This run uses the ASAP7 PDK with modified .lib files. The gates' delay, capacitance and power values were changed, so the results differ from those of the original ASAP7. The other PDK files (.lef, .gds, wire RC) are unchanged.

<file path="config.mk">
export PLATFORM = asap7
export DESIGN_NAME = axi_single_master
export DESIGN_NICKNAME = d
export VERILOG_FILES = /design/src/rtl/axi_single_master_pkg.sv /design/src/rtl/axi_single_master.sv
export SDC_FILE = /design/constraint.sdc
export NUM_CORES = 1
export LEC_CHECK = 0
export ABC_AREA = 1
export ABC_CLOCK_PERIOD_IN_PS = 400
export BC_NLDM_LIB_FILES = /design/modified/asap7sc7p5t_AO_RVT_FF_nldm_211120.lib /design/modified/asap7sc7p5t_INVBUF_RVT_FF_nldm_220122.lib /design/modified/asap7sc7p5t_OA_RVT_FF_nldm_211120.lib /design/modified/asap7sc7p5t_SIMPLE_RVT_FF_nldm_211120.lib /design/modified/asap7sc7p5t_SEQ_RVT_FF_nldm_220123.lib
export BUFFER_PORTS_ARGS = -buffer_cell BUFx4_ASAP7_75t_R
export CAP_MARGIN = 0
export CORE_ASPECT_RATIO = 1.1
export CORE_UTILIZATION = 29
export CORNER = BC
export CTS_BUF_LIST = BUFx4_ASAP7_75t_R
export DETAILED_ROUTE_END_ITERATION = 10
export PLACE_DENSITY = 0.56
export SLEW_MARGIN = 20
export SYNTH_ARGS = -nofsm -noshare
export SYNTH_HDL_FRONTEND = slang
export SYNTH_SLANG_ARGS = --single-unit
</file>
<file path="constraint.sdc">
# times in ps, capacitances in fF
create_clock -name clk -period 400 [get_ports clk]
set_input_delay 40 -clock clk [delete_from_list [all_inputs] [get_ports clk]]
set_output_delay 40 -clock clk [all_outputs]
set_load 2 [all_outputs]
</file>
<file path="src/rtl/axi_single_master_pkg.sv">
// Shared types and fixed AXI field values for axi_single_master.
// AXI width/response macros default here when no platform AXI_define.svh has set them.
`ifndef AXI_ADDR_BITS
`define AXI_ADDR_BITS 32
`endif
`ifndef AXI_DATA_BITS
`define AXI_DATA_BITS 32
`endif
`ifndef AXI_STRB_BITS
`define AXI_STRB_BITS 4
`endif
`ifndef AXI_ID_BITS
`define AXI_ID_BITS 4
`endif
`ifndef AXI_LEN_BITS
`define AXI_LEN_BITS 8
`endif
`ifndef AXI_RESP_OKAY
`define AXI_RESP_OKAY 2'b00
`endif
`ifndef AXI_RESP_DECERR
`define AXI_RESP_DECERR 2'b11
`endif

package axi_single_master_pkg;

  typedef enum logic [2:0] {
    ST_IDLE,
    ST_RADDR,
    ST_RDATA,
    ST_WREQ,
    ST_WRESP
  } state_e;

  localparam logic [2:0]                 SIZE_WORD  = 3'b010;
  localparam logic [1:0]                 BURST_INCR = 2'b01;
  localparam logic [`AXI_LEN_BITS-1:0]   LEN_SINGLE = '0;

endpackage

</file>
<file path="src/rtl/axi_single_master.sv">
// One-outstanding request port to single-beat AXI4 read/write initiator.
// Optional ID/RLAST checking and sticky error output under AXI_SINGLE_MASTER_CHK_EN.
module axi_single_master
  import axi_single_master_pkg::*;
#(
  parameter logic [`AXI_ID_BITS-1:0] MASTER_ID = '0
) (
  input  logic                       clk,
  input  logic                       rst,
  input  logic                       req_valid,
  output logic                       req_ready,
  input  logic                       req_we,
  input  logic [`AXI_ADDR_BITS-1:0]  req_addr,
  input  logic [`AXI_DATA_BITS-1:0]  req_wdata,
  input  logic [`AXI_STRB_BITS-1:0]  req_wstrb,
  output logic                       resp_valid,
  output logic [`AXI_DATA_BITS-1:0]  resp_rdata,
  output logic                       resp_err,
  output logic [`AXI_ID_BITS-1:0]    ARID,
  output logic [`AXI_ADDR_BITS-1:0]  ARADDR,
  output logic [`AXI_LEN_BITS-1:0]   ARLEN,
  output logic [2:0]                 ARSIZE,
  output logic [1:0]                 ARBURST,
  output logic                       ARVALID,
  input  logic                       ARREADY,
  input  logic [`AXI_ID_BITS-1:0]    RID,
  input  logic [`AXI_DATA_BITS-1:0]  RDATA,
  input  logic [1:0]                 RRESP,
  input  logic                       RLAST,
  input  logic                       RVALID,
  output logic                       RREADY,
  output logic [`AXI_ID_BITS-1:0]    AWID,
  output logic [`AXI_ADDR_BITS-1:0]  AWADDR,
  output logic [`AXI_LEN_BITS-1:0]   AWLEN,
  output logic [2:0]                 AWSIZE,
  output logic [1:0]                 AWBURST,
  output logic                       AWVALID,
  input  logic                       AWREADY,
  output logic [`AXI_DATA_BITS-1:0]  WDATA,
  output logic [`AXI_STRB_BITS-1:0]  WSTRB,
  output logic                       WLAST,
  output logic                       WVALID,
  input  logic                       WREADY,
  input  logic [`AXI_ID_BITS-1:0]    BID,
  input  logic [1:0]                 BRESP,
  input  logic                       BVALID,
  output logic                       BREADY
`ifdef AXI_SINGLE_MASTER_CHK_EN
  ,
  output logic                       err_sticky
`endif
);

  state_e                      state_q, state_d;
  logic [`AXI_ADDR_BITS-1:0]   addr_q, addr_d;
  logic [`AXI_DATA_BITS-1:0]   wdata_q, wdata_d;
  logic [`AXI_STRB_BITS-1:0]   wstrb_q, wstrb_d;
  logic                        aw_done_q, aw_done_d;
  logic                        w_done_q, w_done_d;
  logic                        resp_valid_q, resp_valid_d;
  logic [`AXI_DATA_BITS-1:0]   resp_rdata_q, resp_rdata_d;
  logic                        resp_err_q, resp_err_d;
  logic                        rd_chk_err;
  logic                        wr_chk_err;

`ifdef AXI_SINGLE_MASTER_CHK_EN
  logic err_sticky_q, err_sticky_d;

  assign rd_chk_err = (RID != MASTER_ID) || !RLAST;
  assign wr_chk_err = (BID != MASTER_ID);
  assign err_sticky_d = err_sticky_q | (resp_valid_d & resp_err_d);
  assign err_sticky = err_sticky_q;

  always_ff @(posedge clk or negedge rst) begin
    if (!rst) err_sticky_q <= 1'b0;
    else      err_sticky_q <= err_sticky_d;
  end
`else
  logic unused_chk;

  assign rd_chk_err = 1'b0;
  assign wr_chk_err = 1'b0;
  assign unused_chk = ^{RID, BID, RLAST};
`endif

  always_comb begin
    state_d      = state_q;
    addr_d       = addr_q;
    wdata_d      = wdata_q;
    wstrb_d      = wstrb_q;
    aw_done_d    = aw_done_q;
    w_done_d     = w_done_q;
    resp_valid_d = 1'b0;
    resp_rdata_d = resp_rdata_q;
    resp_err_d   = resp_err_q;
    req_ready    = 1'b0;
    ARVALID      = 1'b0;
    RREADY       = 1'b0;
    AWVALID      = 1'b0;
    WVALID       = 1'b0;
    BREADY       = 1'b0;

    case (state_q)
      ST_IDLE: begin
        req_ready = 1'b1;
        if (req_valid) begin
          addr_d  = req_addr;
          wdata_d = req_wdata;
          wstrb_d = req_wstrb;
          state_d = req_we ? ST_WREQ : ST_RADDR;
        end
      end
      ST_RADDR: begin
        ARVALID = 1'b1;
        if (ARREADY) state_d = ST_RDATA;
      end
      ST_RDATA: begin
        RREADY = 1'b1;
        if (RVALID) begin
          resp_valid_d = 1'b1;
          resp_rdata_d = RDATA;
          resp_err_d   = (RRESP != `AXI_RESP_OKAY) || rd_chk_err;
          state_d      = ST_IDLE;
        end
      end
      ST_WREQ: begin
        // AW and W run independently; leave once both have handshaken.
        AWVALID = !aw_done_q;
        WVALID  = !w_done_q;
        if (AWVALID && AWREADY) aw_done_d = 1'b1;
        if (WVALID && WREADY)   w_done_d  = 1'b1;
        if ((aw_done_q || AWREADY) && (w_done_q || WREADY)) begin
          aw_done_d = 1'b0;
          w_done_d  = 1'b0;
          state_d   = ST_WRESP;
        end
      end
      ST_WRESP: begin
        BREADY = 1'b1;
        if (BVALID) begin
          resp_valid_d = 1'b1;
          resp_rdata_d = '0;
          resp_err_d   = (BRESP != `AXI_RESP_OKAY) || wr_chk_err;
          state_d      = ST_IDLE;
        end
      end
      default: state_d = ST_IDLE;
    endcase
  end

  always_ff @(posedge clk or negedge rst) begin
    if (!rst) begin
      state_q      <= ST_IDLE;
      addr_q       <= '0;
      wdata_q      <= '0;
      wstrb_q      <= '0;
      aw_done_q    <= 1'b0;
      w_done_q     <= 1'b0;
      resp_valid_q <= 1'b0;
      resp_rdata_q <= '0;
      resp_err_q   <= 1'b0;
    end else begin
      state_q      <= state_d;
      addr_q       <= addr_d;
      wdata_q      <= wdata_d;
      wstrb_q      <= wstrb_d;
      aw_done_q    <= aw_done_d;
      w_done_q     <= w_done_d;
      resp_valid_q <= resp_valid_d;
      resp_rdata_q <= resp_rdata_d;
      resp_err_q   <= resp_err_d;
    end
  end

  assign resp_valid = resp_valid_q;
  assign resp_rdata = resp_rdata_q;
  assign resp_err   = resp_err_q;

  assign ARID    = MASTER_ID;
  assign ARADDR  = addr_q;
  assign ARLEN   = LEN_SINGLE;
  assign ARSIZE  = SIZE_WORD;
  assign ARBURST = BURST_INCR;

  assign AWID    = MASTER_ID;
  assign AWADDR  = addr_q;
  assign AWLEN   = LEN_SINGLE;
  assign AWSIZE  = SIZE_WORD;
  assign AWBURST = BURST_INCR;

  assign WDATA   = wdata_q;
  assign WSTRB   = wstrb_q;
  assign WLAST   = 1'b1;

endmodule

</file>
<file path="asap7_excerpts/config.mk">
# Some lines of asap7/config.mk
# A value set with ?= is a default, which the design's own settings replace.
export DONT_USE_CELLS          = *x1p*_ASAP7* *xp*_ASAP7*
export DONT_USE_CELLS          += SDF* ICG*
export IO_PLACER_H             ?= M4
export IO_PLACER_V             ?= M5
export PLACE_DENSITY ?= 0.60
export MIN_ROUTING_LAYER       ?= M2
export MIN_CLK_ROUTING_LAYER   ?= M4
export MAX_ROUTING_LAYER       ?= M7
</file>
<file path="asap7_excerpts/tech.lef">
# Some lines of asap7/lef/asap7_tech_1x_201209.lef
LAYER M2
  TYPE ROUTING ;
  DIRECTION HORIZONTAL ;
  WIDTH 0.018 ;
  PITCH 0.045 0.036 ;
END M2
LAYER M3
  TYPE ROUTING ;
  DIRECTION VERTICAL ;
  PITCH 0.036 ;
  WIDTH 0.018 ;
END M3
LAYER M4
  TYPE ROUTING ;
  DIRECTION HORIZONTAL ;
  PITCH 0.048 ;
  WIDTH 0.024 ;
END M4
LAYER M5
  TYPE ROUTING ;
  DIRECTION VERTICAL ;
  PITCH 0.048 ;
  WIDTH 0.024 ;
END M5
LAYER M6
  TYPE ROUTING ;
  DIRECTION HORIZONTAL ;
  PITCH 0.064 ;
  WIDTH 0.032 ;
END M6
LAYER M7
  TYPE ROUTING ;
  DIRECTION VERTICAL ;
  PITCH 0.064 ;
  WIDTH 0.032 ;
  TYPE ROUTING ;
  DIRECTION VERTICAL ;
END M7
# Some lines of asap7/lef/asap7sc7p5t_28_R_1x_220121a.lef
SITE asap7sc7p5t
  CLASS CORE ;
  SIZE 0.054 BY 0.270 ;
END asap7sc7p5t
</file>
<file path="asap7_excerpts/setRC.tcl">
# Some lines of asap7/setRC.tcl
# kohm/um and fF/um, for estimates until the routed wires are extracted.
set_layer_rc -layer M2 -resistance 4.62311E-02 -capacitance 1.84542E-01
set_layer_rc -layer M3 -resistance 3.63251E-02 -capacitance 1.53955E-01
set_layer_rc -layer M4 -resistance 2.03083E-02 -capacitance 1.89434E-01
set_layer_rc -layer M5 -resistance 1.93005E-02 -capacitance 1.71593E-01
set_layer_rc -layer M6 -resistance 1.18619E-02 -capacitance 1.76146E-01
set_layer_rc -layer M7 -resistance 1.25311E-02 -capacitance 1.47030E-01
set_wire_rc -signal -resistance 3.23151E-02 -capacitance 1.73323E-01
set_wire_rc -clock -resistance 5.13971E-02 -capacitance 1.44549E-01
</file>
<file path="asap7_excerpts/modified/cells.lib">
/* modified .lib: these are not the original PDK's values */
/* An excerpt, not the whole library; the values are the modified ones that the flow read. Cells:
   for some kinds of gate, the type with the most instances after synthesis of run 1. It also covers
   part of the worst setup path after layout of run 1. Delay tables are given for some arcs of that
   path, cut to the rows and columns near its slews and loads. Further tables are examples, with
   their first few index points only. Units and nominal conditions, the same in each file, are given
   once. Everything else is left out. */
/* /design/modified/asap7sc7p5t_AO_RVT_FF_nldm_211120.lib (modified) */
library (asap7sc7p5t_AO_RVT_FF_nldm_211120) {
  delay_model : table_lookup;
  capacitive_load_unit (1,ff);
  leakage_power_unit : "1pW";
  time_unit : "1ps";
  voltage_unit : "1V";
  nom_voltage : 0.77;
  lu_table_template (delay_template_7x7_x1) {
    variable_1 : input_net_transition;
    variable_2 : total_output_net_capacitance;
  }
  cell (AO21x1_ASAP7_75t_R) {
    area : 0.08748;
    leakage_power () {
      value : 62.3315;
    }
    pin (Y) {
      direction : output;
      function : "(A1 * A2) + (B)";
      timing () {
        related_pin : "A1";
        timing_sense : positive_unate;
        timing_type : combinational;
        cell_rise (delay_template_7x7_x1) {
          index_1 ("5, 10");
          index_2 ("0.72, 1.44, 2.88");
          values ( \
            "15.9972, 18.9483, 24.2342", \
            "17.1362, 20.0922, 25.3711" \
          );
        }
      }
    }
    pin (A1) {
      direction : input;
      capacitance : 0.620008;
      rise_capacitance : 0.620008;
      fall_capacitance : 0.611597;
    }
    pin (A2) {
      direction : input;
      capacitance : 0.634173;
      rise_capacitance : 0.634173;
      fall_capacitance : 0.634001;
    }
    pin (B) {
      direction : input;
      capacitance : 0.634463;
      rise_capacitance : 0.626818;
      fall_capacitance : 0.634463;
    }
  }
}
/* /design/modified/asap7sc7p5t_INVBUF_RVT_FF_nldm_220122.lib (modified) */
library (asap7sc7p5t_INVBUF_RVT_FF_nldm_211120) {
  lu_table_template (delay_template_7x7_x1) {
    variable_1 : input_net_transition;
    variable_2 : total_output_net_capacitance;
  }
  power_lut_template (power_template_7x7_x1) {
    variable_1 : input_transition_time;
    variable_2 : total_output_net_capacitance;
  }
  cell (BUFx2_ASAP7_75t_R) {
    area : 0.0729;
    leakage_power () {
      value : 86.1088;
    }
    pin (Y) {
      direction : output;
      function : "A";
      internal_power () {
        related_pin : "A";
        rise_power (power_template_7x7_x1) {
          index_1 ("5, 10");
          index_2 ("1.44, 2.88, 5.76");
          values ( \
            "0.34472, 0.360451, 0.377148", \
            "0.334401, 0.348099, 0.363995" \
          );
        }
      }
    }
    pin (A) {
      direction : input;
      capacitance : 0.634746;
      rise_capacitance : 0.634746;
      fall_capacitance : 0.634377;
    }
  }
  cell (BUFx3_ASAP7_75t_R) {
    area : 0.08748;
    pin (Y) {
      direction : output;
      function : "A";
      timing () {
        related_pin : "A";
        timing_sense : positive_unate;
        timing_type : combinational;
        cell_rise (delay_template_7x7_x1) {
          index_1 ("10, 20");
          index_2 ("23.04, 46.08, 92.16");
          values ( \
            "33.2555, 53.6453, 94.3518", \
            "35.9459, 56.3511, 97.0527" \
          );
        }
      }
    }
    pin (A) {
      direction : input;
      capacitance : 0.762864;
      rise_capacitance : 0.762703;
      fall_capacitance : 0.762864;
    }
  }
  cell (BUFx4_ASAP7_75t_R) {
    area : 0.10206;
    pin (Y) {
      direction : output;
      function : "A";
      timing () {
        related_pin : "A";
        timing_sense : positive_unate;
        timing_type : combinational;
        cell_rise (delay_template_7x7_x1) {
          index_1 ("40, 80, 160");
          index_2 ("2.88, 5.76");
          values ( \
            "27.7883, 30.476", \
            "34.7753, 37.6131", \
            "43.6238, 46.7362" \
          );
        }
      }
    }
    pin (A) {
      direction : input;
      capacitance : 0.640163;
      rise_capacitance : 0.640163;
      fall_capacitance : 0.639638;
    }
  }
  cell (INVx1_ASAP7_75t_R) {
    area : 0.04374;
    leakage_power () {
      value : 24.7883;
    }
    pin (Y) {
      direction : output;
      function : "!A";
      timing () {
        related_pin : "A";
        timing_sense : negative_unate;
        timing_type : combinational;
        cell_rise (delay_template_7x7_x1) {
          index_1 ("5, 10");
          index_2 ("0.72, 1.44");
          values ( \
            "5.14806, 7.10554", \
            "6.61307, 8.77241" \
          );
        }
      }
    }
    pin (A) {
      direction : input;
      capacitance : 0.74525;
      rise_capacitance : 0.745209;
      fall_capacitance : 0.74525;
    }
  }
}
/* /design/modified/asap7sc7p5t_OA_RVT_FF_nldm_211120.lib (modified) */
library (asap7sc7p5t_OA_RVT_FF_nldm_211120) {
  lu_table_template (delay_template_7x7_x1) {
    variable_1 : input_net_transition;
    variable_2 : total_output_net_capacitance;
  }
  cell (OAI22x1_ASAP7_75t_R) {
    area : 0.1458;
    leakage_power () {
      value : 79.2515;
    }
    pin (Y) {
      direction : output;
      function : "(!A1 * !A2) + (!B1 * !B2)";
      timing () {
        related_pin : "A1";
        timing_sense : negative_unate;
        timing_type : combinational;
        cell_rise (delay_template_7x7_x1) {
          index_1 ("5, 10, 20");
          index_2 ("0.72, 1.44");
          values ( \
            "7.2664, 9.20801", \
            "8.33948, 10.2754", \
            "9.91015, 12.1985" \
          );
        }
      }
    }
    pin (A1) {
      direction : input;
      capacitance : 1.00602;
      rise_capacitance : 0.992284;
      fall_capacitance : 1.00602;
    }
    pin (A2) {
      direction : input;
      capacitance : 1.12156;
      rise_capacitance : 1.12156;
      fall_capacitance : 1.12075;
    }
    pin (B1) {
      direction : input;
      capacitance : 0.927688;
      rise_capacitance : 0.926528;
      fall_capacitance : 0.927688;
    }
    pin (B2) {
      direction : input;
      capacitance : 1.04938;
      rise_capacitance : 1.04938;
      fall_capacitance : 1.03556;
    }
  }
}
/* /design/modified/asap7sc7p5t_SIMPLE_RVT_FF_nldm_211120.lib (modified) */
library (asap7sc7p5t_SIMPLE_RVT_FF_nldm_250407) {
  lu_table_template (delay_template_7x7) {
    variable_1 : input_net_transition;
    variable_2 : total_output_net_capacitance;
  }
  power_lut_template (power_template_7x7) {
    variable_1 : input_transition_time;
    variable_2 : total_output_net_capacitance;
  }
  cell (AND3x1_ASAP7_75t_R) {
    area : 0.08748;
    cell_leakage_power : 74.1546;
    leakage_power () {
      value : 74.1546;
    }
    pin (Y) {
      direction : output;
      function : "(A * B * C)";
      timing () {
        related_pin : "A";
        timing_sense : positive_unate;
        timing_type : combinational;
        cell_rise (delay_template_7x7) {
          index_1 ("40, 80");
          index_2 ("2.88, 5.76");
          values ( \
            "24.3703, 30.9014", \
            "28.221, 34.7319" \
          );
        }
      }
      internal_power () {
        related_pin : "C";
        rise_power (power_template_7x7) {
          index_1 ("5, 10");
          index_2 ("0.72, 1.44");
          values ( \
            "0.358504, 0.368239", \
            "0.347933, 0.357563" \
          );
        }
      }
    }
    pin (A) {
      direction : input;
      capacitance : 0.516124;
      rise_capacitance : 0.515413;
      fall_capacitance : 0.516124;
    }
    pin (B) {
      direction : input;
      capacitance : 0.483833;
      rise_capacitance : 0.483833;
      fall_capacitance : 0.475008;
    }
    pin (C) {
      direction : input;
      capacitance : 0.509879;
      rise_capacitance : 0.509879;
      fall_capacitance : 0.500448;
    }
  }
  cell (NAND2x1_ASAP7_75t_R) {
    area : 0.08748;
    cell_leakage_power : 64.9903;
    leakage_power () {
      value : 64.9903;
    }
    pin (Y) {
      direction : output;
      function : "(!A) + (!B)";
      timing () {
        related_pin : "A";
        timing_sense : negative_unate;
        timing_type : combinational;
        cell_rise (delay_template_7x7) {
          index_1 ("5, 10, 20");
          index_2 ("0.72, 1.44, 2.88");
          values ( \
            "6.97945, 8.78148, 12.2844", \
            "8.45458, 10.2674, 13.7941", \
            "11.0649, 13.2218, 16.8876" \
          );
        }
      }
    }
    pin (A) {
      direction : input;
      capacitance : 1.04661;
      rise_capacitance : 1.04661;
      fall_capacitance : 1.01395;
    }
    pin (B) {
      direction : input;
      capacitance : 1.04813;
      rise_capacitance : 1.04657;
      fall_capacitance : 1.04813;
    }
  }
  cell (NOR2x1_ASAP7_75t_R) {
    area : 0.08748;
    cell_leakage_power : 31.6523;
    leakage_power () {
      value : 31.6523;
    }
    pin (Y) {
      direction : output;
      function : "(!A * !B)";
      timing () {
        related_pin : "A";
        timing_sense : negative_unate;
        timing_type : combinational;
        cell_rise (delay_template_7x7) {
          index_1 ("5, 10, 20");
          index_2 ("0.72, 1.44");
          values ( \
            "7.55087, 9.65316", \
            "8.90717, 11.0766", \
            "10.6545, 13.241" \
          );
        }
      }
    }
    pin (A) {
      direction : input;
      capacitance : 0.980496;
      rise_capacitance : 0.947475;
      fall_capacitance : 0.980496;
    }
    pin (B) {
      direction : input;
      capacitance : 0.993771;
      rise_capacitance : 0.993771;
      fall_capacitance : 0.992007;
    }
  }
  cell (TIEHIx1_ASAP7_75t_R) {
    area : 0.04374;
    cell_leakage_power : 0.605392;
    leakage_power () {
      value : 0.605392;
    }
    pin (H) {
      direction : output;
      function : "1";
    }
  }
}
/* /design/modified/asap7sc7p5t_SEQ_RVT_FF_nldm_220123.lib (modified) */
library (asap7sc7p5t_SEQ_RVT_FF_nldm_220123) {
  lu_table_template (delay_template_7x7) {
    variable_1 : input_net_transition;
    variable_2 : total_output_net_capacitance;
  }
  power_lut_template (passive_power_template_7x1) {
    variable_1 : input_transition_time;
  }
  cell (DFFASRHQNx1_ASAP7_75t_R) {
    area : 0.37908;
    leakage_power () {
      value : 165.884;
    }
    pin (QN) {
      direction : output;
      function : "IQN";
      timing () {
        related_pin : "CLK";
        timing_sense : non_unate;
        timing_type : rising_edge;
        cell_rise (delay_template_7x7) {
          index_1 ("20, 40, 80");
          index_2 ("2.88, 5.76");
          values ( \
            "68.7359, 81.8993", \
            "74.0784, 87.2409", \
            "81.0776, 94.2321" \
          );
        }
      }
    }
    pin (CLK) {
      direction : input;
      capacitance : 0.52831;
      rise_capacitance : 0.52831;
      fall_capacitance : 0.528106;
      internal_power () {
        when : "(!D * !RESETN * !SETN * !QN)";
        rise_power (passive_power_template_7x1) {
          index_1 ("5, 10, 20");
          values ( \
            "0.478335, 0.471414, 0.46471" \
          );
        }
      }
    }
    pin (D) {
      direction : input;
      capacitance : 0.6546;
      rise_capacitance : 0.6546;
      fall_capacitance : 0.651537;
    }
    pin (RESETN) {
      direction : input;
      capacitance : 0.843054;
      rise_capacitance : 0.843054;
      fall_capacitance : 0.840318;
    }
    pin (SETN) {
      direction : input;
      capacitance : 1.22268;
      rise_capacitance : 1.22022;
      fall_capacitance : 1.22268;
    }
    ff (IQN,IQNN) {
      clear : "!SETN";
      clocked_on : "CLK";
      next_state : "!D";
      preset : "!RESETN";
    }
  }
}
</file>
The following results are with the modified .lib, not the original.
## Use of the excerpt's cells after synthesis of run 1

Cells by type:

| cell | count | total area (um2) |
|---|---|---|
| INVx1 | 144 | 6.299 |
| DFFASRHQNx1 | 107 | 40.562 |
| BUFx2 | 91 | 6.634 |
| AND3x1 | 74 | 6.474 |
| AO21x1 | 68 | 5.949 |
| OAI22x1 | 32 | 4.666 |
| NAND2x1 | 13 | 1.137 |
| BUFx3 | 2 | 0.175 |
| NOR2x1 | 2 | 0.175 |
| TIEHIx1 | 1 | 0.044 |
| other types (11) | 26 | 3.120 |
| all cells | 560 | 75.233 |

## Cell delays on the worst setup path of the routed design of run 1

With extracted wires. A load is pins plus wire; the timer also models wire resistance, so a delay can differ from the table's value at that load.

| start of the path | value |
|---|---|
| path type | register to output |
| clock arrival at the launching flip-flop | 51.3 ps |

Arcs:

| cell | timing arc | edges | input wire delay (ps) | input transition (ps) | fanout | load (fF) | arc delay (ps) |
|---|---|---|---|---|---|---|---|
| DFFASRHQNx1 | CLK->QN | rise->rise | 0.0 | 23.4 | 6 | 3.60 | 72.8 |
| AND3x1 | A->Y | rise->rise | 0.3 | 43.8 | 2 | 3.15 | 25.2 |
| BUFx3 | A->Y | rise->rise | 0.3 | 19.3 | 70 | 48.82 | 35.5 |
| BUFx4 | A->Y | rise->rise | 21.5 | 130.1 | 1 | 2.26 | 39.6 |

| end of the path | value |
|---|---|
| data arrival time | 246.7 ps |
| required time | 360.0 ps |
| setup slack | 113.3 ps |

The following results are with the modified .lib, not the original.
==> Flow_metrics.wiki, run 1 <==
{| class="wikitable"
! Metric !! Value
|-
| Port Buffer Count || between 200 and 300
|-
| Core Region || roughly 260 um2
|-
| Number of sinks on the clock net || about 110
|-
| Max Buffers Root-to-Sink || 2
|-
| Average vias per placed instance || approximately 5.6
|-
| Number of synthesized register bits || 107
|-
| Global-route wire length before repair || 2900 um
|-
| Cell at the root of the clock tree || BUFx4_ASAP7_75t_R
|-
| Kind of start point of the critical path || flip-flop
|-
| Worst R2R Setup Slack || between 100 and 150 ps
|-
| Reg-to-reg critical path startpoint || state_q[1]$_DFFE_PN0P_
|-
| Min-Delay Startpoint || req_wdata[15]
|-
| I/O pin count || a little under 300
|-
| Power consumption || 2.77 mW
|-
| Setup repair after global routing missed its margin || false
|-
| Critical Path Max Stage Delay || between 70 and 80 ps
|-
| Largest net degree at the start of global routing || 108
|-
| Leakage || roughly 46 nW
|-
| Class of the most critical hold timing path || input pin to flip-flop
|-
| Number of nets at the end of the flow || ~1000
|-
| Last weighted congestion value of the routability-driven placer || roughly 0.53
|-
| Area growth from synthesis to layout || 43.5%
|-
| Hold Path Depth || 3
|-
| Cts hold-fix bufs || 32
|-
| Reg2reg path depth || 5
|-
| CP max stage cell || DFFASRHQNx1_ASAP7_75t_R
|-
| Area of all placed cells without fillers || about 110 um2
|-
| Via count of the first global-routing pass || roughly 5600
|-
| TritonCTS clock tree || built
|-
| Maximum vdd drop || between 9 and 10 mV
|-
| Worst EP required || 360 ps
|-
| Slew of the pin with the lowest slew margin || 187 ps
|-
| Count of endpoints failing hold in the final timing report || 0
|-
| Number of placed cells counting well taps || a little under 1000
|-
| Most instantiated library cell after synthesis || INVx1_ASAP7_75t_R
|-
| Crit path DAT || between 200 and 250 ps
|-
| Final critical-path required period || approximately 290 ps
|-
| Endpoint kind of the worst setup timing path || output port
|-
| Most area-hungry cell type in the Yosys netlist || DFFASRHQNx1_ASAP7_75t_R
|-
| Synth Cell Area || approximately 75 um2
|-
| Dominant cells by area after synthesis || DFFASRHQNx1_ASAP7_75t_R 54%, BUFx2_ASAP7_75t_R 8.8%, AND3x1_ASAP7_75t_R 8.6%
|-
| Instance area after placement || 103 um2
|-
| Post-CTS setup buffer count || 0
|-
| Core Util, Final || approximately 42%
|-
| Placed wire-length estimate after detailed placement || around 1400 um
|-
| GRT Total Usage || a little under 7%
|-
| Reg-to-Reg End || resp_rdata[29]$_DFFE_PN0P_
|-
| Initial DRC count || 77
|-
| Clock transition time at the flip-flop clock pins of the worst setup and hold paths || approximately 24 ps
|-
| Wire per inst || 1.82 um
|-
| Worst-case hold slack || approximately 7.9 ps
|-
| Count of TritonRoute iterations in the first routing pass || 4
|-
| Seq/Total Area, Yosys || 53.9%
|-
| Remaining max-slew budget at the tightest pin || between 40% and 50%
|-
| Number of unique standard cell types used by synthesis || 21
|-
| Ratio of total power to cell area || 25600 nW/um2
|-
| Max-cap violations || 0
|-
| Highest achievable clock rate || about 3.5 GHz
|-
| Share of cells above drive strength 1 || between 30% and 40%
|-
| Total Routed Length || about 1900 um
|-
| Ys Warns || 1
|-
| Overall overflow remaining after global route || 0
|-
| Share of synthesized registers carrying an async set or reset || 100%
|-
| Endpoint, Worst Hold || WDATA[15]$_DFFE_PN0P_
|-
| Setup TNS after final layout || 0 ps
|-
| CTS resizes || 0
|-
| Leading register cell type out of synthesis || DFFASRHQNx1_ASAP7_75t_R
|-
| Via total after detailed routing || slightly below 6000
|-
| Die Ht || between 15 and 20 um
|-
| Setup violation total in the final timing report || 0
|-
| Starting Density || 29.4%
|-
| Number of non-filler instances in the completed layout || slightly above 1000
|-
| Insertion delay of the later-clocked pin in the worst-skew pair || 51 ps
|-
| Average cell area after synthesis || 0.134 um2
|-
| Outcome || complete, no violations
|-
| Drt drc || 0
|-
| Top cell types by occurrence after synthesis || 144 x INVx1_ASAP7_75t_R, 107 x DFFASRHQNx1_ASAP7_75t_R, 91 x BUFx2_ASAP7_75t_R, 74 x AND3x1_ASAP7_75t_R, 68 x AO21x1_ASAP7_75t_R
|-
| Floorplan die width || ~17 um
|-
| Diodes inserted || 0
|-
| Full die area || approximately 330 um2
|-
| Post-Synthesis Cells || 560
|-
| Max-slew violations || 0
|-
| Deepest level of the CTS H-tree || 3
|-
| TritonCTS Buffers || 9
|-
| Sequence of cells on the critical path || AND3x1 > BUFx3 > BUFx4
|-
| Number of placement rows || 62
|-
| Dpl ws || around 120 ps
|-
| Setup ws final || around 110 ps
|-
| Worst Setup Path Type || flip-flop to output port
|-
| Remaining antenna violation count after routing || 0
|-
| Post-route fraction of the period consumed by the critical path || between 70% and 80%
|-
| CP max FO || 70
|-
| Clock tree skew after final layout || about 3.7 ps
|-
| Yosys top cell area share || 53.9%
|-
| Fill count || 1346
|}
-- kinds of logic (layout without fill, tap and decap cells) --
logic type,Yosys count,count (layout),share of synthesized area (%)
buf+inv,244,453,18.6
other cells,2,142,0.116
flops,107,107,53.9
compound gates,109,109,15.5
simple gates,98,98,11.8
-- where the power goes --
group	total [mW]	leakage [nW]	switching [mW]	internal (mW)
Sequential	1.05	10.6	0.0947	0.955
Clock	0.247	1.00	0.146	0.101
Combinational	1.47	34.0	0.595	0.875
Total	2.77	45.6	0.836	1.93
-- cell usage in the layout, fill, tap and decap left out, types with 6 or more instances in the layout --
cell / count
NAND2x1_ASAP7_75t_R: 13
TIELOx1_ASAP7_75t_R: 30
BUFx2_ASAP7_75t_R: 35
DFFASRHQNx1_ASAP7_75t_R: 107
TIEHIx1_ASAP7_75t_R: 112
OAI21x1_ASAP7_75t_R: 6
BUFx4_ASAP7_75t_R: 262
AND3x1_ASAP7_75t_R: 74
AO21x1_ASAP7_75t_R: 68
OAI22x1_ASAP7_75t_R: 32
INVx1_ASAP7_75t_R: 145
-- area by class of cell --
type | instances | area (um2) | area share, %
sequential | 107 | 40.6 | 37.6
timing repair buffer | 292 | 29.2 | 27.0
multi-input combinational | 207 | 20.6 | 19.1
inverter | 145 | 6.36 | 5.89
tie | 142 | 6.21 | 5.75
tap | 124 | 3.62 | 3.35
clock buffer | 10 | 1.02 | 0.945
clock inverter | 6 | 0.467 | 0.432
-- per-layer routing --
metal	track usage (%)	routed length (um)	vias up	share of wire (%)
M6	0	0	0	0
M4	3.67	232	187	12
M2	14.5	662	3010	35
M3	12.3	815	425	43
M5	4.11	164	0	8.7
M1	-	-	2202	-
M7	0	0	-	0
-- worst max-delay path: cells and delay by family, from the launching register on --
| kind | cells | cell delay [ps] |
|---|---|---|
| buffers and inverters | 2 | 75 |
| flip-flops | 1 | 73 |
| AND/OR/NAND/NOR | 1 | 25 |
-- worst max-delay path by stage --
stage	cells past startpoint	from	endpoint
final	3	state_q[2]$_DFFE_PN0P_	req_ready
after global routing	3	state_q[2]$_DFFE_PN0P_	req_ready
after CTS	3	state_q[2]$_DFFE_PN0P_	req_ready
after detailed placement	6	state_q[1]$_DFFE_PN0P_	resp_err$_DFFE_PN0P_
after global placement	6	state_q[1]$_DFFE_PN0P_	resp_err$_DFFE_PN0P_
after floorplan	7	state_q[1]$_DFFE_PN0P_	state_q[2]$_DFFE_PN0P_
-- registers in the layout (all words and copies together), names as in the netlist --
| signal | cells |
|---|---|
| ARADDR | 32 |
| WDATA | 32 |
| WSTRB | 4 |
| resp_err | 1 |
| resp_rdata | 32 |
| resp_valid | 1 |
| state_q | 3 |
| w_done_q | 1 |
| aw_done_q | 1 |
Note: power is estimated with default switching activity, not from simulation.
==> inputs of run 2 (changes only) <==
--- a/config.mk
+++ b/config.mk
@@ -5,8 +5,8 @@
 export SDC_FILE = /design/constraint.sdc
 export NUM_CORES = 1
 export LEC_CHECK = 0
-export ABC_AREA = 1
-export ABC_CLOCK_PERIOD_IN_PS = 400
+export ABC_AREA = 0
+export ABC_CLOCK_PERIOD_IN_PS = 260
 export BC_NLDM_LIB_FILES = /design/modified/asap7sc7p5t_AO_RVT_FF_nldm_211120.lib /design/modified/asap7sc7p5t_INVBUF_RVT_FF_nldm_220122.lib /design/modified/asap7sc7p5t_OA_RVT_FF_nldm_211120.lib /design/modified/asap7sc7p5t_SIMPLE_RVT_FF_nldm_211120.lib /design/modified/asap7sc7p5t_SEQ_RVT_FF_nldm_220123.lib
 export BUFFER_PORTS_ARGS = -buffer_cell BUFx4_ASAP7_75t_R
 export CAP_MARGIN = 0
@@ -15,7 +15,7 @@
 export CORNER = BC
 export CTS_BUF_LIST = BUFx4_ASAP7_75t_R
 export DETAILED_ROUTE_END_ITERATION = 10
-export PLACE_DENSITY = 0.56
+export PLACE_DENSITY = 0.59
 export SLEW_MARGIN = 20
 export SYNTH_ARGS = -nofsm -noshare
 export SYNTH_HDL_FRONTEND = slang
==> constraint.sdc (replaced) <==
# times in ps, capacitances in fF
create_clock -name clk -period 260 [get_ports clk]
set_input_delay 26 -clock clk [delete_from_list [all_inputs] [get_ports clk]]
set_output_delay 26 -clock clk [all_outputs]
set_load 2 [all_outputs]
The following results are with the modified .lib, not the original.
==> Flow_metrics.wiki, run 2 <==
{| class="wikitable"
! Metric !! Value
|-
| Setup ws final || ~11 ps
|-
| Remaining max-slew budget at the tightest pin || 63.8%
|-
| Deepest level of the CTS H-tree || 3
|-
| Class of the most critical hold timing path || input pin to flip-flop
|-
| Max Buffers Root-to-Sink || 2
|-
| Leakage || just under 50 nW
|-
| I/O pin count || around 300
|-
| TritonCTS clock tree || built
|-
| Ratio of total power to cell area || roughly 38000 nW/um2
|-
| Critical path startpoint || state_q[2]$_DFFE_PN0P_
|-
| Diodes inserted || 0
|-
| Setup TNS after final layout || 0 ps
|-
| CP max FO || 23
|-
| Reg-to-reg critical path startpoint || state_q[2]$_DFFE_PN0P_
|-
| Full die area || ~320 um2
|-
| Max-cap violations || 0
|-
| Number of unique standard cell types used by synthesis || 28
|-
| Slew of the pin with the lowest slew margin || around 120 ps
|-
| Total Routed Length || ~2100 um
|-
| Port Buffer Count || between 200 and 300
|-
| Worst Setup Path Type || flip-flop to output port
|-
| Dominant cells by area after synthesis || DFFASRHQNx1_ASAP7_75t_R 55%, AND3x1_ASAP7_75t_R 8.7%, BUFx2_ASAP7_75t_R 8.6%
|-
| Top cell types by occurrence after synthesis || 112 x INVx1_ASAP7_75t_R, 107 x DFFASRHQNx1_ASAP7_75t_R, 86 x BUFx2_ASAP7_75t_R, 73 x AND3x1_ASAP7_75t_R, 59 x AO21x1_ASAP7_75t_R
|-
| Adder-cell area share of the yosys netlist || 0%
|-
| Number of synthesized register bits || roughly 110
|-
| Most instantiated library cell after synthesis || INVx1_ASAP7_75t_R
|-
| Setup repair after global routing missed its margin || false
|-
| Number of sinks on the clock net || around 110
|-
| Kind of start point of the critical path || flip-flop
|-
| Post-CTS setup buffer count || 0
|-
| Outcome || complete, no violations
|-
| Die Ht || roughly 19 um
|-
| Average cell area after synthesis || between 0.1 and 0.15 um2
|-
| Crit path DAT || between 200 and 250 ps
|-
| CTS resizes || 0
|-
| Post-route fraction of the period consumed by the critical path || between 90% and 100%
|-
| Final critical-path required period || 249 ps
|-
| Placed wire-length estimate after detailed placement || about 1400 um
|-
| Most area-hungry cell type in the Yosys netlist || DFFASRHQNx1_ASAP7_75t_R
|-
| Largest net degree at the start of global routing || 58
|-
| Leading register cell type out of synthesis || DFFASRHQNx1_ASAP7_75t_R
|-
| Highest-count cells in the layout ignoring fill and taps || 261 x BUFx4_ASAP7_75t_R, 139 x BUFx2_ASAP7_75t_R, 112 x TIEHIx1_ASAP7_75t_R, 112 x INVx1_ASAP7_75t_R, 107 x DFFASRHQNx1_ASAP7_75t_R
|-
| Dpl ws || 51.4 ps
|-
| Worst EP required || between 200 and 250 ps
|-
| Cell at the root of the clock tree || BUFx4_ASAP7_75t_R
|-
| Critical path endpoint || req_ready
|-
| Reg2reg path depth || 4
|-
| Number of nets at the end of the flow || 1100
|-
| TritonCTS Buffers || 9
|-
| GRT Total Usage || under 10%
|-
| Floorplan die width || around 17 um
|-
| Via total after detailed routing || about 6500
|-
| Yosys top cell area share || 55.3%
|-
| Highest achievable clock rate || 4.02 GHz
|-
| Worst R2R Setup Slack || about 42 ps
|-
| Ys Warns || 1
|-
| Remaining antenna violation count after routing || 0
|-
| Core Region || around 250 um2
|-
| Reg-to-Reg End || ARADDR[17]$_DFFE_PN0P_
|-
| Seq/Total Area, Yosys || a little under three fifths
|-
| Clock transition time at the flip-flop clock pins of the worst setup and hold paths || between 20 and 25 ps
|-
| Endpoint kind of the worst setup timing path || output port
|-
| Share of cells above drive strength 1 || between 40 and 50%
|-
| Insertion delay of the later-clocked pin in the worst-skew pair || 51 ps
|-
| Compound-gate portion of the synthesized area || between 10% and 20%
|-
| Overall overflow remaining after global route || 0
|-
| Share of synthesized registers carrying an async set or reset || between 90% and 100%
|-
| Max-slew violations || 0
|-
| Most common cell after layout, fill and taps aside || BUFx4_ASAP7_75t_R
|-
| Average vias per placed instance || 5.87
|-
| Maximum vdd drop || between 10 and 15 mV
|-
| Area growth from synthesis to layout || 55.0%
|-
| Drt drc || 0
|-
| Xor-xnor portion of the synthesized cell area || 0%
|-
| Dominant combinational cell family by area after synthesis || buffers and inverters
|-
| Clock tree skew after final layout || around 3.8 ps
|-
| Via count of the first global-routing pass || 6188
|-
| Initial DRC count || 137
|-
| Post-Synthesis Cells || about 530
|-
| Count of endpoints failing hold in the final timing report || 0
|-
| Count of TritonRoute iterations in the first routing pass || 4
|-
| Last weighted congestion value of the routability-driven placer || around 0.53
|-
| Starting Density || about 30%
|-
| Setup violation total in the final timing report || 0
|-
| Synth Cell Area || roughly 73 um2
|-
| Simple logic cell fraction of the synthesized area || about a tenth
|-
| Wire per inst || approximately 1.9 um
|-
| Global-route wire length before repair || approximately 3200 um
|-
| Number of placement rows || 61
|}
-- run 2: cell count changes after synthesis, sizes merged, moves of 4 or more --
| cell | previous run | this run |
|---|---|---|
| NAND2 | 16 | 4 |
| OAI22 | 32 | 0 |
| INV | 145 | 113 |
| AOI21 | 0 | 4 |
| AO32 | 0 | 33 |
| OAI21 | 6 | 2 |
-- run 2: worst min-delay path by stage --
stage                                      end  startpoint  depth (start not counted)
floorplan                ARADDR[0]$_DFFE_PN0P_         rst                          0
global placement          WDATA[5]$_DFFE_PN0P_         rst                          2
detailed placement        WDATA[5]$_DFFE_PN0P_         rst                          2
CTS                      aw_done_q$_DFFE_PN0P_     AWREADY                          4
global route        resp_rdata[27]$_DFFE_PN0P_   RDATA[27]                          3
finish              resp_rdata[28]$_DFFE_PN0P_   RDATA[28]                          3
-- run 2: cells by family after synthesis --
group                  count (synthesis)
AO/OA/AOI/OAI                        117
buffers and inverters                213
flip-flops                           107
other                                  2
AND/OR/NAND/NOR                       86
-- run 2: worst max-delay path, cell delays in order (launching register included) --
cell and delay, ps:
DFFASRHQNx1_ASAP7_75t_R 84, AND3x1_ASAP7_75t_R 29, BUFx3_ASAP7_75t_R 29, BUFx4_ASAP7_75t_R 27
-- run 2: timing repair --
action	CTS	global route
hold buffers	117	22
endpoints found under the hold margin	211	24
setup endpoints to repair	0	0
-- run 2: metrics by stage --
stage                     power [mW]  instance area [um2]  instances  hold slack, ps  utilization [%]
final                           4.27                  114       1104            3.81             45.6
after global routing            4.40                  114       1104           0.143             45.6
after CTS                       4.29                  112       1082         0.00759             45.0
after detailed placement        3.86                  102        950            39.0             40.9
after global placement          3.85                  102        950            39.2             40.9
after floorplan                 2.91                 79.4        665            3.01                -
-- run 2: cell type report --
| class | instances | area [um2] |
|---|---|---|
| Fill cell | 1264 | 135 |
| Sequential cell | 107 | 40.6 |
| Timing Repair Buffer | 402 | 37.0 |
| Multi-Input combinational cell | 203 | 19.7 |
| Tie cell | 142 | 6.21 |
| Inverter | 113 | 4.96 |
| Tap cell | 122 | 3.56 |
| Clock buffer | 9 | 0.919 |
| Clock inverter | 6 | 0.773 |
-- run 2: power breakdown --
group	internal (mW)	total (mW)	leakage [nW]	switching, mW
logic	1.41	2.34	38.1	0.926
registers	1.45	1.55	10.6	0.0993
clock network	0.145	0.379	1.00	0.233
-- run 2: routing by layer --
layer / vias to the layer above / global-route usage, % / routed length [um]
M6: 0 / 0 / 0
M5: 0 / 2.81 / 126
M2: 3458 / 16.5 / 761
M4: 164 / 4.36 / 248
M3: 470 / 14.0 / 918
M1: 2392 / - / -
M7: - / 0 / 0
==> inputs of run 3 (changes only) <==
--- a/config.mk
+++ b/config.mk
@@ -5,7 +5,7 @@
 export SDC_FILE = /design/constraint.sdc
 export NUM_CORES = 1
 export LEC_CHECK = 0
-export ABC_AREA = 0
+export ABC_AREA = 1
 export ABC_CLOCK_PERIOD_IN_PS = 260
 export BC_NLDM_LIB_FILES = /design/modified/asap7sc7p5t_AO_RVT_FF_nldm_211120.lib /design/modified/asap7sc7p5t_INVBUF_RVT_FF_nldm_220122.lib /design/modified/asap7sc7p5t_OA_RVT_FF_nldm_211120.lib /design/modified/asap7sc7p5t_SIMPLE_RVT_FF_nldm_211120.lib /design/modified/asap7sc7p5t_SEQ_RVT_FF_nldm_220123.lib
 export BUFFER_PORTS_ARGS = -buffer_cell BUFx4_ASAP7_75t_R
@@ -13,9 +13,10 @@
 export CORE_ASPECT_RATIO = 1.1
 export CORE_UTILIZATION = 29
 export CORNER = BC
-export CTS_BUF_LIST = BUFx4_ASAP7_75t_R
+export CTS_BUF_LIST = BUFx4_ASAP7_75t_R BUFx8_ASAP7_75t_R
 export DETAILED_ROUTE_END_ITERATION = 10
-export PLACE_DENSITY = 0.59
+export PLACE_DENSITY = 0.58
+export SKIP_CTS_REPAIR_TIMING = 1
 export SLEW_MARGIN = 20
 export SYNTH_ARGS = -nofsm -noshare
 export SYNTH_HDL_FRONTEND = slang
The following results are with the modified .lib, not the original.
==> Flow_metrics.wiki, run 3 (synthesis results as in run 1) <==
{| class="wikitable"
! Metric !! Value
|-
| Number of sinks on the clock net || roughly 110
|-
| Hold Path Depth || 4
|-
| Cell at the root of the clock tree || BUFx4_ASAP7_75t_R
|-
| Average vias per placed instance || 5.51
|-
| Core Util, Final || a little under half
|-
| Area of all placed cells without fillers || between 100 and 150 um2
|-
| Remaining antenna violation count after routing || 0
|-
| Overall overflow remaining after global route || 0
|-
| Endpoint, Worst Hold || ARADDR[27]$_DFFE_PN0P_
|-
| Worst R2R Setup Slack || 42 ps
|-
| Setup repair after global routing missed its margin || false
|-
| Drt drc || 0
|-
| Number of placement rows || 62
|-
| Highest achievable clock rate || 4.26 GHz
|-
| Endpoint kind of the worst setup timing path || output port
|-
| Max-slew violations || 0
|-
| Via count of the first global-routing pass || 5406
|-
| Kind of start point of the critical path || flip-flop
|-
| Starting Density || between 20% and 30%
|-
| Final critical-path required period || about 230 ps
|-
| Number of nets at the end of the flow || ~1100
|-
| Share of cells above drive strength 1 || 42.6%
|-
| Ratio of total power to cell area || around 37000 nW/um2
|-
| Highest-count cells in the layout ignoring fill and taps || 262 x BUFx4_ASAP7_75t_R, 148 x BUFx2_ASAP7_75t_R, 144 x INVx1_ASAP7_75t_R, 112 x TIEHIx1_ASAP7_75t_R, 107 x DFFASRHQNx1_ASAP7_75t_R
|-
| Outcome || complete, no violations
|-
| Count of TritonRoute iterations in the first routing pass || 4
|-
| Die Ht || 18.9 um
|-
| Post-route fraction of the period consumed by the critical path || between 90% and 100%
|-
| Core Region || 256 um2
|-
| Storage cell area || roughly 41 um2
|-
| Number of non-filler instances in the completed layout || between 1000 and 1500
|-
| I/O pin count || 297
|-
| Combined area of the multi-input logic cells || just over 20 um2
|-
| Worst-case hold slack || about 3.4 ps
|-
| Slew of the pin with the lowest slew margin || about 140 ps
|-
| GRT Total Usage || between 6 and 7%
|-
| Fill count || approximately 1400
|-
| Setup TNS after final layout || 0 ps
|-
| Floorplan die width || around 17 um
|-
| Port Buffer Count || between 200 and 300
|-
| Remaining max-slew budget at the tightest pin || 56.9%
|-
| Clock transition time at the flip-flop clock pins of the worst setup and hold paths || around 29 ps
|-
| Global-route wire length before repair || ~2900 um
|-
| Max-cap violations || 0
|-
| CP max FO || 13
|-
| Diodes inserted || 0
|-
| Reg2reg path depth || 4
|-
| Reg-to-reg critical path startpoint || state_q[2]$_DFFE_PN0P_
|-
| TritonCTS Buffers || 9
|-
| Crit path DAT || between 200 and 250 ps
|-
| Area growth from synthesis to layout || 55.7%
|-
| Worst EP required || about 230 ps
|-
| Insertion delay of the later-clocked pin in the worst-skew pair || between 50 and 60 ps
|-
| Reg-to-Reg End || ARADDR[10]$_DFFE_PN0P_
|-
| Worst Setup Path Type || flip-flop to output port
|-
| Setup violation total in the final timing report || 0
|-
| Via total after detailed routing || ~6400
|-
| Largest net degree at the start of global routing || between 50 and 60
|-
| Instance area after placement || around 100 um2
|-
| Total Routed Length || between 2000 and 2500 um
|-
| Deepest level of the CTS H-tree || 3
|-
| Max Buffers Root-to-Sink || 2
|-
| Leakage || 51.0 nW
|-
| Min-Delay Startpoint || req_addr[27]
|-
| Count of endpoints failing hold in the final timing report || 0
|-
| TritonCTS clock tree || built
|-
| Wire per inst || 1.75 um
|-
| Most common cell after layout, fill and taps aside || BUFx4_ASAP7_75t_R
|-
| Clock tree skew after final layout || 3.18 ps
|-
| Class of the most critical hold timing path || input pin to flip-flop
|-
| Initial DRC count || about 120
|-
| Last weighted congestion value of the routability-driven placer || 0.533
|-
| Number of placed cells counting well taps || 989
|-
| Maximum vdd drop || about 14 mV
|-
| Full die area || 328 um2
|-
| Placed wire-length estimate after detailed placement || between 1000 and 1500 um
|}
-- run 3: cell types whose count changed in the layout (fill, tap and decap cells not counted), sizes merged, moves of 2 or more --
| cell | previous run | this run |
|---|---|---|
| BUF | 411 | 422 |
| NAND2 | 4 | 16 |
| OA21 | 3 | 1 |
| AOI211 | 2 | 0 |
| NAND3 | 0 | 2 |
| OAI21 | 2 | 6 |
| AO32 | 33 | 0 |
| INV | 118 | 149 |
| OAI22 | 0 | 32 |
| AOI21 | 4 | 0 |
-- run 3: layout make-up --
| type | instances | share of cell area, % |
|---|---|---|
| sequential | 107 | 34.6 |
| clock inverter | 6 | 0.896 |
| inverter | 145 | 5.43 |
| multi-input combinational | 207 | 17.6 |
| timing repair buffer | 412 | 32.2 |
| clock buffer | 10 | 0.871 |
| tap | 124 | 3.09 |
| tie | 142 | 5.30 |
-- run 3: critical path: stages (launching register included) --
cell and delay [ps]:
DFFASRHQNx1_ASAP7_75t_R 73, AND3x1_ASAP7_75t_R 33, BUFx3_ASAP7_75t_R 26, BUFx4_ASAP7_75t_R 23
-- run 3: routing by layer --
layer	share of wire [%]	GRT usage (%)	routed length (um)
M2	37	14.7	739
M3	47	12.4	956
M4	9.6	3.61	195
M5	6.5	4.04	132
M6	0	0	0
M7	0	0	0
-- run 3: worst max path at each step --
| stage | endpoint | cells after the start | start |
|---|---|---|---|
| after floorplan | state_q[2]$_DFFE_PN0P_ | 7 | state_q[1]$_DFFE_PN0P_ |
| final | req_ready | 3 | state_q[2]$_DFFE_PN0P_ |
| after global routing | req_ready | 3 | state_q[2]$_DFFE_PN0P_ |
| after CTS | req_ready | 3 | state_q[2]$_DFFE_PN0P_ |
| after global placement | ARADDR[25]$_DFFE_PN0P_ | 4 | state_q[2]$_DFFE_PN0P_ |
| after detailed placement | ARADDR[16]$_DFFE_PN0P_ | 4 | state_q[2]$_DFFE_PN0P_ |
-- run 3: through the flow --
step | setup slack (ps) | total power [mW]
after floorplan | 75.8 | 2.93
after global placement | 48.5 | 3.93
after detailed placement | 48.0 | 3.94
after CTS | 21.0 | 4.33
after global routing | 15.5 | 4.51
final | 25.3 | 4.37
-- run 3: power breakdown --
part / leakage (nW) / switching, mW / total [mW] / internal (mW)
logic: 39.3 / 0.947 / 2.36 / 1.41
clock network: 1.14 / 0.242 / 0.405 / 0.163
registers: 10.6 / 0.145 / 1.61 / 1.47
total: 51.0 / 1.33 / 4.37 / 3.04
